$ cat config.mk
export PLATFORM = asap7
export DESIGN_NAME = router_port_rx
export DESIGN_NICKNAME = d
export VERILOG_FILES = /design/src/rtl/router_port_rx.sv
export SDC_FILE = /design/constraint.sdc
export NUM_CORES = 1
export LEC_CHECK = 0
export BUFFER_PORTS_ARGS = -buffer_cell BUFx2_ASAP7_75t_R
export CORE_MARGIN = 2
export CORE_UTILIZATION = 45
export CORNER = TC
export CTS_BUF_LIST = BUFx8_ASAP7_75t_R
export CTS_CLUSTER_DIAMETER = 40
export DETAILED_ROUTE_END_ITERATION = 8
export GPL_TIMING_DRIVEN = 1
export PLACE_DENSITY = 0.68
export SLEW_MARGIN = 20
export SYNTH_ARGS = -nofsm -noshare
export SYNTH_HDL_FRONTEND = slang
export SYNTH_SLANG_ARGS = --single-unit
$ cat constraint.sdc
# times in ps, capacitances in fF
create_clock -name clk -period 525 [get_ports clk]
set_input_delay 26.25 -clock clk [delete_from_list [all_inputs] [get_ports clk]]
set_output_delay 26.25 -clock clk [all_outputs]
set_load 10 [all_outputs]
$ cat src/rtl/router_port_rx.sv
// router_port_rx: receive side of one router input port.
// Recovers a serially sent destination address and LSB-first payload bytes
// from the frame_n/valid_n/din protocol and queues the bytes in a small FIFO
// that drains through a valid/ready stream with a last flag.
// Optional build macro ROUTER_RX_STATS_EN adds saturating good-packet and
// error counters on ports pkt_cnt/err_cnt.
module router_port_rx #(
  parameter int ADDR_W     = 4,
  parameter int PAD_CYCLES = 5,
  parameter int DATA_W     = 8,
  parameter int FIFO_DEPTH = 4
) (
  input  logic              clk,
  input  logic              reset_n,
  input  logic              frame_n,
  input  logic              valid_n,
  input  logic              din,
  output logic              busy_n,
  output logic [ADDR_W-1:0] addr,
  output logic              addr_vld,
  output logic [DATA_W-1:0] m_data,
  output logic              m_last,
  output logic              m_valid,
  input  logic              m_ready,
  output logic              pkt_err
`ifdef ROUTER_RX_STATS_EN
  ,
  output logic [15:0]       pkt_cnt,
  output logic [15:0]       err_cnt
`endif
);

  localparam int PTR_W  = (FIFO_DEPTH > 1) ? $clog2(FIFO_DEPTH) : 1;
  localparam int CNT_W  = PTR_W + 1;
  localparam int AIDX_W = (ADDR_W > 1) ? $clog2(ADDR_W) : 1;
  localparam int BIDX_W = (DATA_W > 1) ? $clog2(DATA_W) : 1;
  localparam int PAD_W  = (PAD_CYCLES > 1) ? $clog2(PAD_CYCLES) : 1;

  localparam logic [AIDX_W-1:0] AIDX_LAST = AIDX_W'(ADDR_W - 1);
  localparam logic [BIDX_W-1:0] BIDX_LAST = BIDX_W'(DATA_W - 1);
  localparam logic [PAD_W-1:0]  PAD_LAST  = PAD_W'(PAD_CYCLES - 1);
  localparam logic [CNT_W-1:0]  CNT_FULL  = CNT_W'(FIFO_DEPTH);
  localparam logic [CNT_W-1:0]  CNT_BUSY  = CNT_W'(FIFO_DEPTH - 1);

  typedef enum logic [2:0] {S_IDLE, S_ADDR, S_PAD, S_DATA, S_DROP} state_t;

  state_t              r_state, w_state_next;
  logic [ADDR_W-1:0]   r_addr_sh, w_addr_next, r_addr;
  logic [AIDX_W-1:0]   r_aidx;
  logic [PAD_W-1:0]    r_pad_cnt;
  logic [DATA_W-1:0]   r_byte, w_byte_next;
  logic [BIDX_W-1:0]   r_bidx;
  logic                r_addr_vld, r_pkt_err, r_busy_n;
  logic [DATA_W-1:0]   r_mem [FIFO_DEPTH];
  logic [FIFO_DEPTH-1:0] r_last_mem;
  logic [PTR_W-1:0]    r_wr_ptr, r_rd_ptr;
  logic [CNT_W-1:0]    r_count, w_count_next;
  logic w_full, w_pop, w_push, w_err, w_byte_done, w_addr_done, w_pad_done;

  assign w_full       = (r_count == CNT_FULL);
  assign m_valid      = (r_count != '0);
  assign w_pop        = m_valid & m_ready;
  assign w_count_next = r_count + CNT_W'(w_push) - CNT_W'(w_pop);
  assign m_data       = r_mem[r_rd_ptr];
  assign m_last       = r_last_mem[r_rd_ptr];
  assign addr         = r_addr;
  assign addr_vld     = r_addr_vld;
  assign pkt_err      = r_pkt_err;
  assign busy_n       = r_busy_n;

  // Shift registers with the current serial bit dropped into its slot.
  always_comb begin
    // NOTE: every always_comb output gets a default first so no path leaves it unassigned (no latch).
    w_addr_next         = r_addr_sh;
    w_addr_next[r_aidx] = din;
    w_byte_next         = r_byte;
    w_byte_next[r_bidx] = din;
  end

  // State register.
  always_ff @(posedge clk) begin
    // NOTE: sequential state uses non-blocking assignments so all flops update from pre-edge values.
    if (!reset_n) r_state <= S_IDLE;
    else          r_state <= w_state_next;
  end

  // Next-state logic.
  always_comb begin
    w_state_next = r_state;
    unique case (r_state)
      S_IDLE: if (!frame_n) w_state_next = S_ADDR;
      S_ADDR: begin
        if (w_err)            w_state_next = S_IDLE;
        else if (w_addr_done) w_state_next = S_PAD;
      end
      S_PAD: begin
        if (w_err)           w_state_next = frame_n ? S_IDLE : S_DROP;
        else if (w_pad_done) w_state_next = S_DATA;
      end
      S_DATA: begin
        if (w_err)                       w_state_next = frame_n ? S_IDLE : S_DROP;
        else if (w_byte_done && frame_n) w_state_next = S_IDLE;
      end
      S_DROP: if (frame_n) w_state_next = S_IDLE;
      default: w_state_next = S_IDLE;
    endcase
  end

  // Per-state control strobes: address/pad completion, byte push and errors.
  always_comb begin
    w_addr_done = 1'b0;
    w_pad_done  = 1'b0;
    w_byte_done = 1'b0;
    w_err       = 1'b0;
    unique case (r_state)
      S_ADDR: begin
        w_err       = frame_n;
        w_addr_done = !frame_n && (r_aidx == AIDX_LAST);
      end
      S_PAD: begin
        w_err      = frame_n || !valid_n;
        w_pad_done = !w_err && (r_pad_cnt == PAD_LAST);
      end
      S_DATA: begin
        w_byte_done = !valid_n && (r_bidx == BIDX_LAST);
        // A completed byte that finds the FIFO full with no pop is an overflow.
        w_err = (frame_n && (valid_n || r_bidx != BIDX_LAST)) ||
                (w_byte_done && w_full && !w_pop);
      end
      default: ;
    endcase
    w_push = w_byte_done && !w_err;
  end

  // Address capture, pad and bit counters, and the one-cycle status pulses.
  always_ff @(posedge clk) begin
    if (!reset_n) begin
      r_addr_sh  <= '0;
      r_aidx     <= '0;
      r_pad_cnt  <= '0;
      r_byte     <= '0;
      r_bidx     <= '0;
      r_addr     <= '0;
      r_addr_vld <= 1'b0;
      r_pkt_err  <= 1'b0;
    end else begin
      r_addr_vld <= w_addr_done;
      r_pkt_err  <= w_err;
      if (w_addr_done) r_addr <= w_addr_next;
      unique case (r_state)
        S_IDLE: begin
          r_pad_cnt <= '0;
          r_bidx    <= '0;
          if (!frame_n) begin
            r_addr_sh <= ADDR_W'(din);
            r_aidx    <= AIDX_W'(1);
          end
        end
        S_ADDR: if (!frame_n) begin
          r_addr_sh <= w_addr_next;
          r_aidx    <= r_aidx + AIDX_W'(1);
        end
        S_PAD:  r_pad_cnt <= r_pad_cnt + PAD_W'(1);
        S_DATA: begin
          // Completed or aborted byte restarts at bit 0; a partial byte is simply forgotten.
          if (w_err || w_byte_done) r_bidx <= '0;
          else if (!valid_n) begin
            r_byte <= w_byte_next;
            r_bidx <= r_bidx + BIDX_W'(1);
          end
        end
        S_DROP: begin
          r_pad_cnt <= '0;
          r_bidx    <= '0;
        end
        default: ;
      endcase
    end
  end

  // Output byte FIFO with registered almost-full back-pressure.
  always_ff @(posedge clk) begin
    if (!reset_n) begin
      // NOTE: storage is reset because m_data/m_last are read straight from it and must be 0 after reset.
      for (int i = 0; i < FIFO_DEPTH; i++) r_mem[i] <= '0;
      r_last_mem <= '0;
      r_wr_ptr   <= '0;
      r_rd_ptr   <= '0;
      r_count    <= '0;
      r_busy_n   <= 1'b1;
    end else begin
      if (w_push) begin
        r_mem[r_wr_ptr]      <= w_byte_next;
        r_last_mem[r_wr_ptr] <= frame_n;
        r_wr_ptr             <= r_wr_ptr + PTR_W'(1);
      end
      if (w_pop) r_rd_ptr <= r_rd_ptr + PTR_W'(1);
      r_count  <= w_count_next;
      r_busy_n <= (w_count_next < CNT_BUSY);
    end
  end

`ifdef ROUTER_RX_STATS_EN
  logic [15:0] r_pkt_cnt, r_err_cnt;
  assign pkt_cnt = r_pkt_cnt;
  assign err_cnt = r_err_cnt;

  // Saturating counters of delivered packets and aborted packets.
  always_ff @(posedge clk) begin
    if (!reset_n) begin
      r_pkt_cnt <= '0;
      r_err_cnt <= '0;
    end else begin
      if (w_push && frame_n && r_pkt_cnt != 16'hFFFF) r_pkt_cnt <= r_pkt_cnt + 16'd1;
      if (w_err && r_err_cnt != 16'hFFFF)             r_err_cnt <= r_err_cnt + 16'd1;
    end
  end
`endif

endmodule

==> run_results.csv, run 1 <==
group,metric,value,unit
pwr,p_int,0.294,mW
floorplanning,initial_utilization,46.0,%
placement,placed_area,57.4,sq um
worst_setup_path,ff2ff_setup_slack,100,ps
clock_network,htreeDepth,3,
floorplanning,coreArea,124,sq um
logic_synthesis,synth_area,57.0,sq um
clock_network,clk_latency,54,ps
global_route,grt_max_degree,72,
logic_synthesis,yosysSeqAreaShare,37.9,%
pwr,pwr-share-comb,22.2,%
placement,dp_hpwl,631,um
timing,period_needed,425,ps
min_path,whs_endpoint,"addr[3]",
pwr,power_frac_clock,31.1,%
pwr,ir_worst_vdd,3.58,mV
global_route,grt_overflow,0,
clock_network,cts_hold_buf,0,
clock_network,clockBufferDepth,2,
logic_synthesis,ys.flop_type,"DFFHQNx1",
floorplanning,fp.dieH,15.3,um
worst_setup_path,rr_endpoint,"busy_n",
worst_setup_path,rr_worst_depth,9,
worst_setup_path,crit_family,"simple AND/OR/NAND/NOR gates",
pwr,p_sw_share,30.1,%
pwr,p_total,0.421,mW
outcome,status,"finished clean",
drt,wire_per_inst,1.79,um
timing,fin_skew,3.04,ps
pwr,p_sw,0.126,mW
global_route,grtUsageTotal,5.17,%
worst_setup_path,worstPathCellList,"OR4x1 > OR4x1 > OR3x2 > AOI21x1 > FAx1 > XNOR2x2 > XNOR2x2 > AND2x2 > AOI211x1",
job,cap_violations,0,
clock_network,cts_inserted_buffers,9,
timing,holdWs,24.0,ps
timing,slew_headroom,33.1,%
clock_network,clock-sinks,74,
timing,rsz0062_at_grt,"no",
logic_synthesis,synthArstFlopShare,0,%
drt,dr.pass1.iters,4,
worst_setup_path,crit_path_top_delay_cell,"DFFHQNx1",
pwr,p_per_area,7070,nW/um^2
drt,final_antenna_net_count,0,
finish,fin_nets,457,
worst_setup_path,end_kind,"register",
logic_synthesis,avgSynthCellArea,0.127,sq um
worst_setup_path,cpPeakStageDelay,87,ps
worst_setup_path,crit_type,"register to register",
placement,io_buffer_count,22,
worst_setup_path,r2r_start,"r_bidx[0]",
global_route,grt_pass1_vias,3312,
timing,hold_viol_final,0,
floorplanning,die_w,15.3,um
timing,worst_slew_pin_slew,214,ps
finish,drive_above_1_share,31.1,%
logic_synthesis,synth_warnings,1,
min_path,hold_path.class,"input port to register",
drt,drt-vias-per-instance,7.07,
pwr,p_leak,57.0,nW
logic_synthesis,synth_cell_type_count,31,
min_path,timing.hold.worst.start,"din",
clock_network,cts_tree,"done",
min_path,holdPathStages,2,
worst_setup_path,path_buf_inv,0,
clock_network,clk_pin_slew,16,ps
clock_network,cts_setup_buffers,0,
finish,fillers,630,
timing,setup_viol,0,
finish,diodes,0,
placement,routabilityCongestion,0.535,
worst_setup_path,path_max_fanout,12,
drt,drc,0,
drt,drt_wl_total,960,um
timing,drv_slew,0,
clock_network,cts-root-buf,"BUFx8",
worst_setup_path,critPathLaunchType,"register",
clock_network,cts_resized,0,
pwr,seq_power_share,46.7,%
timing,tns,0,ps
finish,fin_area,59.5,sq um
floorplanning,dieArea,233,sq um
logic_synthesis,syn_nets,457,
logic_synthesis,syn_inst,450,
worst_setup_path,cp.arrival,465,ps
global_route,grt_pass1_wl,1570,um
floorplanning,io_pins,23,
timing,max_freq,2350,MHz
drt,via_count,3792,
finish,area_delta_synth_final,4.50,%
drt,drtIter0Drc,116,
logic_synthesis,ys_ff_latch,74,
worst_setup_path,crit_required,564,ps
floorplanning,row_count,41,
finish,final_core_util,48.1,%
timing,fin_crit_sh,81.0,%
==> power groups by stage <==
stage,logic [mW],clock network (mW),registers (mW)
floorplan,0.0886,0,0.197
global placement,0.0924,0,0.202
detailed placement,0.0938,0,0.202
CTS,0.0940,0.133,0.196
global route,0.0976,0.140,0.197
finish,0.0934,0.131,0.196
==> layout by cell type, fill, tap and decap left out, types with 2 or more instances in the layout <==
cell type | Yosys | layout
AND2x2 | 16 | 16
AND3x1 | 16 | 16
AND4x1 | 3 | 3
AND5x1 | 4 | 4
AO21x1 | 34 | 34
AO32x1 | 4 | 4
AOI21x1 | 5 | 5
BUFx2 | 21 | 22
BUFx8 | 0 | 11
DFFHQNx1 | 74 | 74
INVx1 | 52 | 53
INVx2 | 0 | 3
NAND2x1 | 68 | 68
NOR2x1 | 23 | 23
NOR3x1 | 3 | 3
OA211x2 | 62 | 62
OA21x2 | 9 | 9
OA31x2 | 2 | 2
OAI21x1 | 6 | 6
OR2x2 | 6 | 6
OR3x1 | 8 | 8
OR4x1 | 9 | 9
XNOR2x2 | 5 | 5
==> through the flow <==
step           setup WS [ps]  instances
6_report                99.9        536
4_1_cts                  102        536
3_3_place_gp             108        521
2_1_floorplan            141        450
3_5_place_dp            98.5        521
5_1_grt                 87.7        536
==> layout make-up <==
class | instances | area, sq um | area share [%]
Tap cell | 82 | 2.39 | 4.02
Clock inverter | 4 | 0.219 | 0.367
Sequential cell | 74 | 21.6 | 36.2
Clock buffer | 11 | 1.92 | 3.23
Multi-Input combinational cell | 290 | 29.5 | 49.5
Inverter | 52 | 2.27 | 3.82
Timing Repair Buffer | 23 | 1.69 | 2.84
==> worst reg2reg max path, delay by kind of cell (launching register included) <==
kind | cells | stage delay [ps]
xor gates and xnor gates | 2 | 70
adders and majority gates | 1 | 24
and+or+nand+nor | 4 | 197
DFF | 1 | 87
AOI/OAI and AO/OA | 2 | 34
==> sequential cells by signal (all words and copies together), names as in the netlist, named ones only <==
name / flops
r_bidx: 3
r_addr_sh: 3
r_rd_ptr: 2
pkt_err: 1
r_pad_cnt: 3
r_count: 3
busy_n: 1
r_aidx: 2
addr: 4
r_byte: 8
addr_vld: 1
r_wr_ptr: 2
r_mem: 32
r_last_mem: 4
r_state: 3
==> metal layers <==
layer | track usage, % | wire, um
M7 | 0 | 0
M6 | 0 | 0
M5 | 2.07 | 26
M4 | 2.10 | 76
M3 | 9.29 | 450
M2 | 12.0 | 406
==> synthesized netlist by cell type, drive strengths merged (4+ instances only) <==
library cell  number  area [sq um]
AOI21              5         0.583
OA211             62          7.23
OR3                9         0.802
AO21              34          2.97
OR4                9         0.919
BUF               34          3.66
OAI21              6         0.700
AND3              16          1.40
OR2                6         0.525
INV               52          2.27
OA21               9         0.919
DFFHQN            74          21.6
AO32               4         0.467
NOR2              23          2.01
XNOR2              5         0.802
AND2              16          1.40
AND5               4         0.467
NAND2             68          5.95
==> kinds of logic (layout without fill, tap and decap cells) <==
kind of cell / after synthesis / count (layout) / synth area share, %
AND/OR/NAND/NOR: 158 / 158 / 25.3
AO/OA/AOI/OAI: 125 / 125 / 24.3
buffers and inverters: 86 / 90 / 10.4
flip-flops: 74 / 74 / 37.9
XOR/XNOR: 6 / 6 / 1.69
adder cells (fa/ha/maj): 1 / 1 / 0.358
==> worst max path at each step <==
stage,start,endpoint,cells past startpoint
after floorplan,r_bidx[2],busy_n,11
after global placement,r_bidx[0],busy_n,9
after detailed placement,r_bidx[0],busy_n,9
after CTS,r_bidx[0],busy_n,9
after global routing,r_bidx[0],busy_n,9
final,r_bidx[0],busy_n,9
Note: power is estimated with default switching activity, not from simulation.
==> inputs of run 2 (changes only) <==
--- a/config.mk
+++ b/config.mk
@@ -5,6 +5,7 @@
 export SDC_FILE = /design/constraint.sdc
 export NUM_CORES = 1
 export LEC_CHECK = 0
+export ABC_AREA = 1
 export BUFFER_PORTS_ARGS = -buffer_cell BUFx2_ASAP7_75t_R
 export CORE_MARGIN = 2
 export CORE_UTILIZATION = 45
==> constraint.sdc (replaced) <==
# times in ps, capacitances in fF
create_clock -name clk -period 400 [get_ports clk]
set_input_delay 20 -clock clk [delete_from_list [all_inputs] [get_ports clk]]
set_output_delay 20 -clock clk [all_outputs]
set_load 10 [all_outputs]
==> run_results.csv, run 2 <==
group,metric,value,unit
logic_synthesis,yosysTopAreaCell,"DFFHQNx1",
global_route,grt_pass1_vias,3427,
worst_setup_path,path_buf_inv,1,
drt,wire_per_inst,1.72,um
pwr,pwr-share-comb,40.0,%
timing,slew_headroom,60.6,%
pwr,p_per_area,11900,nW/um^2
finish,fin_nets,479,
drt,topRoutingLayerUsed,"M5",
worst_setup_path,crit_type,"register to register",
logic_synthesis,synth_top_area_share,38.8,%
clock_network,clockBufferDepth,2,
worst_setup_path,crit_path_top_delay_cell,"DFFHQNx1",
worst_setup_path,cpPeakStageDelay,74,ps
timing,max_freq,2750,MHz
pwr,p_total,0.728,mW
drt,drc,0,
worst_setup_path,worstPathCellList,"NOR2x2 > NAND3x2 > NAND2x2 > INVx2 > OAI21x1 > NOR3x1 > OA21x2 > FAx1 > AOI21x1 > OA21x2 > AOI21x1",
pwr,p_int,0.438,mW
worst_setup_path,crit_required,441,ps
finish,layout_common_cells,"DFFHQNx1 (74), INVx1 (59), AO21x1 (57)",
timing,fin_skew,2.85,ps
drt,m3WireLength,474,um
drt,via_count,3626,
logic_synthesis,syn_nets,453,
pwr,seq_power_share,37.8,%
timing,worst_slack,36.6,ps
logic_synthesis,yosysSeqAreaShare,38.8,%
placement,dp_hpwl,730,um
timing,tns,0,ps
worst_setup_path,end_kind,"register",
finish,diodes,0,
floorplanning,row_count,40,
worst_setup_path,path_max_fanout,7,
drt,wl_m2,399,um
logic_synthesis,synth_cell_type_count,33,
worst_setup_path,critPathLaunchType,"register",
logic_synthesis,synth_warnings,1,
logic_synthesis,synth.top_cells.by_area,"DFFHQNx1 (39%), AO21x1 (9.0%), NAND2x1 (5.8%), NOR2x1 (5.5%), OA21x2 (5.1%)",
drt,drtIter0Drc,71,
finish,area_delta_synth_final,9.54,%
clock_network,clk_pin_slew,15,ps
clock_network,clk_latency,54,ps
logic_synthesis,avgSynthCellArea,0.125,sq um
timing,period_needed,363,ps
finish,largestRegisters,"r_mem (32), r_byte (8)",
worst_setup_path,crit_family,"compound AO/OA/AOI/OAI gates",
logic_synthesis,ys_ff_latch,74,
clock_network,cts_tree,"done",
pwr,p_leak,54.6,nW
drt,m4_length,59,um
logic_synthesis,synthArstFlopShare,0,%
timing,holdWs,8.19,ps
global_route,grt_max_degree,32,
floorplanning,die_w,15.1,um
timing,drv_slew,0,
timing,worst_slew_pin_slew,126,ps
logic_synthesis,ys.flop_type,"DFFHQNx1",
drt,final_antenna_net_count,0,
finish,drive_above_1_share,25.4,%
timing,fin_crit_sh,90.9,%
finish,top_register,"r_mem",
floorplanning,io_pins,23,
pwr,power_frac_clock,22.2,%
clock_network,cts_setup_buffers,0,
placement,place_ws,32.1,ps
clock_network,htreeDepth,3,
logic_synthesis,synth_most_common_cell,"DFFHQNx1",
global_route,grtUsageTotal,5.28,%
placement,io_buffer_count,22,
global_route,grt_pass1_wl,1590,um
worst_setup_path,cp.arrival,404,ps
finish,fin_cells,556,
outcome,status,"finished clean",
global_route,grt_overflow,0,
drt,drt_wl_total,955,um
pwr,p_sw,0.289,mW
logic_synthesis,syn_inst,446,
drt,drt-vias-per-instance,6.52,
floorplanning,fp.dieH,15.1,um
logic_synthesis,synth_area,55.6,sq um
floorplanning,coreArea,119,sq um
clock_network,cts_inserted_buffers,9,
drt,dr.pass1.iters,2,
clock_network,cts_hold_buf,0,
pwr,p_sw_share,39.8,%
placement,routabilityCongestion,0.510,
clock_network,cts_resized,0,
pwr,ir_worst_vdd,5.40,mV
min_path,hold_path.class,"input port to register",
finish,layout_commonest_cell,"DFFHQNx1",
finish,largest_register_ff_count,32,
timing,setup_viol,0,
timing,hold_viol_final,0,
placement,placedCellCount,541,
timing,rsz0062_at_grt,"no",
clock_network,cts-root-buf,"BUFx8",
logic_synthesis,synthTopCellsByCount,"DFFHQNx1 (74), INVx1 (59), AO21x1 (57)",
floorplanning,dieArea,228,sq um
floorplanning,initial_utilization,46.7,%
job,cap_violations,0,
clock_network,clock-sinks,74,
==> run 2: worst register-to-register path, stage delays in order (launching register included) <==
cell,delay (ps)
DFFHQNx1,74
NOR2x2,32
NAND3x2,23
NAND2x2,19
INVx2,10
OAI21x1,46
NOR3x1,32
OA21x2,31
FAx1,30
AOI21x1,18
OA21x2,23
AOI21x1,12
==> run 2: cell type report <==
type                       instances  area (sq um)
multi-input combinational        290          29.7
timing repair buffer              29          2.22
clock inverter                     6         0.408
inverter                          68          3.11
sequential                        74          21.6
tap                               80          2.33
clock buffer                       9          1.57
fill                             625          58.1
==> run 2: power by group through the flow <==
stage | clock (mW) | combinational, mW | sequential [mW]
final | 0.162 | 0.291 | 0.275
after global routing | 0.170 | 0.305 | 0.276
after CTS | 0.164 | 0.293 | 0.275
after global placement | 0 | 0.291 | 0.282
after detailed placement | 0 | 0.293 | 0.283
after floorplan | 0 | 0.260 | 0.278
==> run 2: cell families (layout without fill, tap and decap cells) <==
logic type | after synthesis | count (layout) | share of synthesized area, %
DFF | 74 | 74 | 38.8
AOI/OAI and AO/OA | 155 | 155 | 29.5
and+or+nand+nor | 132 | 132 | 23.0
xor gates and xnor gates | 2 | 2 | 0.577
buffers and inverters | 82 | 112 | 7.79
adders and majority gates | 1 | 1 | 0.367
==> run 2: through the flow <==
stage          utilization, %  area (sq um)
4_1_cts                  51.2          60.9
5_1_grt                  51.2          60.9
6_report                 51.2          60.9
3_3_place_gp             49.5          58.9
3_5_place_dp             49.5          58.9
2_1_floorplan               -          55.6
==> run 2: final timing paths <==
path / startpoint / end / slack [ps] / cells past startpoint
setup reg to reg: r_bidx[1] / busy_n / 37 / 11
hold reg to reg: r_mem[3][4] / r_mem[3][4] / 51 / 1
setup / recovery: r_bidx[1] / busy_n / 37 / 11
hold / removal: m_ready / r_rd_ptr[0] / 8 / 3
==> run 2: layer usage <==
layer	track usage (%)	vias up
M7	0	-
M5	1.47	0
M1	-	1525
M3	10.4	114
M6	0	0
M4	2.04	26
M2	11.7	1961
==> inputs of run 3 (changes only) <==
--- a/config.mk
+++ b/config.mk
@@ -7,10 +7,10 @@
 export LEC_CHECK = 0
 export ABC_AREA = 1
 export BUFFER_PORTS_ARGS = -buffer_cell BUFx2_ASAP7_75t_R
+export CORE_ASPECT_RATIO = 0.8
 export CORE_MARGIN = 2
 export CORE_UTILIZATION = 45
 export CORNER = TC
-export CTS_BUF_LIST = BUFx8_ASAP7_75t_R
 export CTS_CLUSTER_DIAMETER = 40
 export DETAILED_ROUTE_END_ITERATION = 8
 export GPL_TIMING_DRIVEN = 1
==> run_results.csv, run 3 (synthesis results as in run 2) <==
group,metric,value,unit
pwr,p_sw,0.288,mW
clock_network,cts_hold_buf,2,
global_route,grtUsageTotal,5.48,%
timing,tns,0,ps
min_path,hold_path.class,"input port to register",
placement,routabilityCongestion,0.563,
clock_network,cts-root-buf,"BUFx4",
placement,placedCellCount,532,
placement,placed_area,58.6,sq um
clock_network,clk_latency,63,ps
timing,fin_skew,4.15,ps
worst_setup_path,crit_required,451,ps
drt,drc,0,
worst_setup_path,crit_path_top_delay_cell,"DFFHQNx1",
placement,place_ws,30.0,ps
drt,final_antenna_net_count,0,
job,cap_violations,0,
worst_setup_path,end_kind,"register",
worst_setup_path,crit_type,"register to register",
finish,layout_commonest_cell,"DFFHQNx1",
drt,wire_per_inst,1.81,um
clock_network,cts_tree,"done",
floorplanning,initial_utilization,46.3,%
floorplanning,dieArea,229,sq um
outcome,status,"finished clean",
global_route,grt_pass1_vias,3419,
drt,drt_wl_total,998,um
finish,final_core_util,50.9,%
global_route,grt_max_degree,32,
timing,worst_slack,25.5,ps
timing,period_needed,375,ps
finish,diodes,0,
min_path,timing.hold.worst.start,"frame_n",
floorplanning,row_count,36,
timing,drv_slew,0,
worst_setup_path,path_max_fanout,10,
clock_network,clockBufferDepth,2,
pwr,p_int,0.471,mW
min_path,holdPathStages,3,
clock_network,htreeDepth,3,
finish,drive_above_1_share,25.7,%
drt,drt-vias-per-instance,6.84,
clock_network,cts_setup_buffers,0,
timing,worst_slew_pin_slew,130,ps
pwr,seq_power_share,35.7,%
worst_setup_path,path_buf_inv,1,
pwr,power_frac_clock,25.7,%
clock_network,cts_resized,0,
worst_setup_path,crit_family,"compound AO/OA/AOI/OAI gates",
worst_setup_path,r2r_start,"r_state[1]",
pwr,p_total,0.759,mW
pwr,p_sw_share,38.0,%
floorplanning,die_w,16.4,um
timing,fin_crit_sh,93.6,%
finish,fillers,632,
clock_network,clock-sinks,74,
finish,fin_nets,480,
timing,holdWs,9.40,ps
pwr,ir_worst_vdd,3.57,mV
pwr,p_leak,55.4,nW
finish,largest_register_ff_count,32,
floorplanning,io_pins,23,
timing,slew_headroom,59.4,%
worst_setup_path,ff2ff_setup_slack,25,ps
worst_setup_path,worstPathCellList,"INVx1 > AND3x2 > OAI21x1 > OAI21x1 > NOR2x2 > AO21x1 > NAND2x1 > OA21x2",
timing,setup_viol,0,
floorplanning,fp.dieH,13.9,um
floorplanning,coreArea,120,sq um
global_route,grt_pass1_wl,1650,um
timing,rsz0062_at_grt,"no",
finish,multi_input_area,29.7,sq um
finish,layout_common_cells,"DFFHQNx1 (74), INVx1 (59), AO21x1 (57)",
worst_setup_path,rr_worst_depth,8,
pwr,p_per_area,12400,nW/um^2
finish,fin_area,61.2,sq um
worst_setup_path,path_common_cell,"OAI21x1",
pwr,pwr-share-comb,38.6,%
worst_setup_path,worstSetupPathDepth,8,
finish,largestRegisters,"r_mem (32), r_byte (8)",
drt,drtIter0Drc,121,
placement,io_buffer_count,22,
finish,top_register,"r_mem",
worst_setup_path,cp.arrival,426,ps
finish,area_delta_synth_final,10.0,%
finish,seq_area,21.6,sq um
clock_network,clk_pin_slew,24,ps
min_path,whs_endpoint,"r_state[2]",
drt,via_count,3760,
global_route,grt_overflow,0,
timing,max_freq,2670,MHz
worst_setup_path,critPathLaunchType,"register",
worst_setup_path,cpPeakStageDelay,69,ps
placement,dp_hpwl,750,um
finish,fin_cells,550,
timing,hold_viol_final,0,
clock_network,cts_inserted_buffers,9,
worst_setup_path,rr_endpoint,"r_last_mem[2]",
drt,dr.pass1.iters,3,
==> run 3: worst register-to-register path: cells and delay by family, from the launching register on <==
kind,cells,stage delay (ps)
flops,1,69
simple gates,3,112
compound gates,4,155
buf+inv,1,27
==> run 3: power by group through the flow <==
| stage | sequential (mW) | combinational, mW | clock (mW) |
|---|---|---|---|
| after floorplan | 0.278 | 0.260 | 0 |
| after detailed placement | 0.281 | 0.294 | 0 |
| after global routing | 0.273 | 0.306 | 0.206 |
| final | 0.271 | 0.293 | 0.195 |
| after CTS | 0.271 | 0.295 | 0.198 |
| after global placement | 0.280 | 0.292 | 0 |
==> run 3: cell type report <==
| cell class | instances | area share (%) |
|---|---|---|
| clock buffer | 15 | 3.84 |
| timing repair buffer | 30 | 3.72 |
| tap | 72 | 3.43 |
| clock inverter | 1 | 0.119 |
| multi-input combinational | 290 | 48.5 |
| sequential | 74 | 35.3 |
| inverter | 68 | 5.08 |
==> run 3: worst max path at each step <==
stage,endpoint,from
2_1_floorplan,busy_n,r_count[1]
3_3_place_gp,busy_n,r_state[2]
3_5_place_dp,busy_n,r_state[2]
4_1_cts,r_last_mem[2],r_state[0]
5_1_grt,r_last_mem[2],r_state[1]
6_report,r_last_mem[2],r_state[1]
==> run 3: per-layer routing <==
| layer | routed length [um] | track usage (%) |
|---|---|---|
| M3 | 449 | 9.90 |
| M2 | 461 | 13.9 |
| M4 | 65 | 1.37 |
| M7 | 0 | 0 |
| M6 | 0 | 0 |
| M5 | 21 | 1.57 |
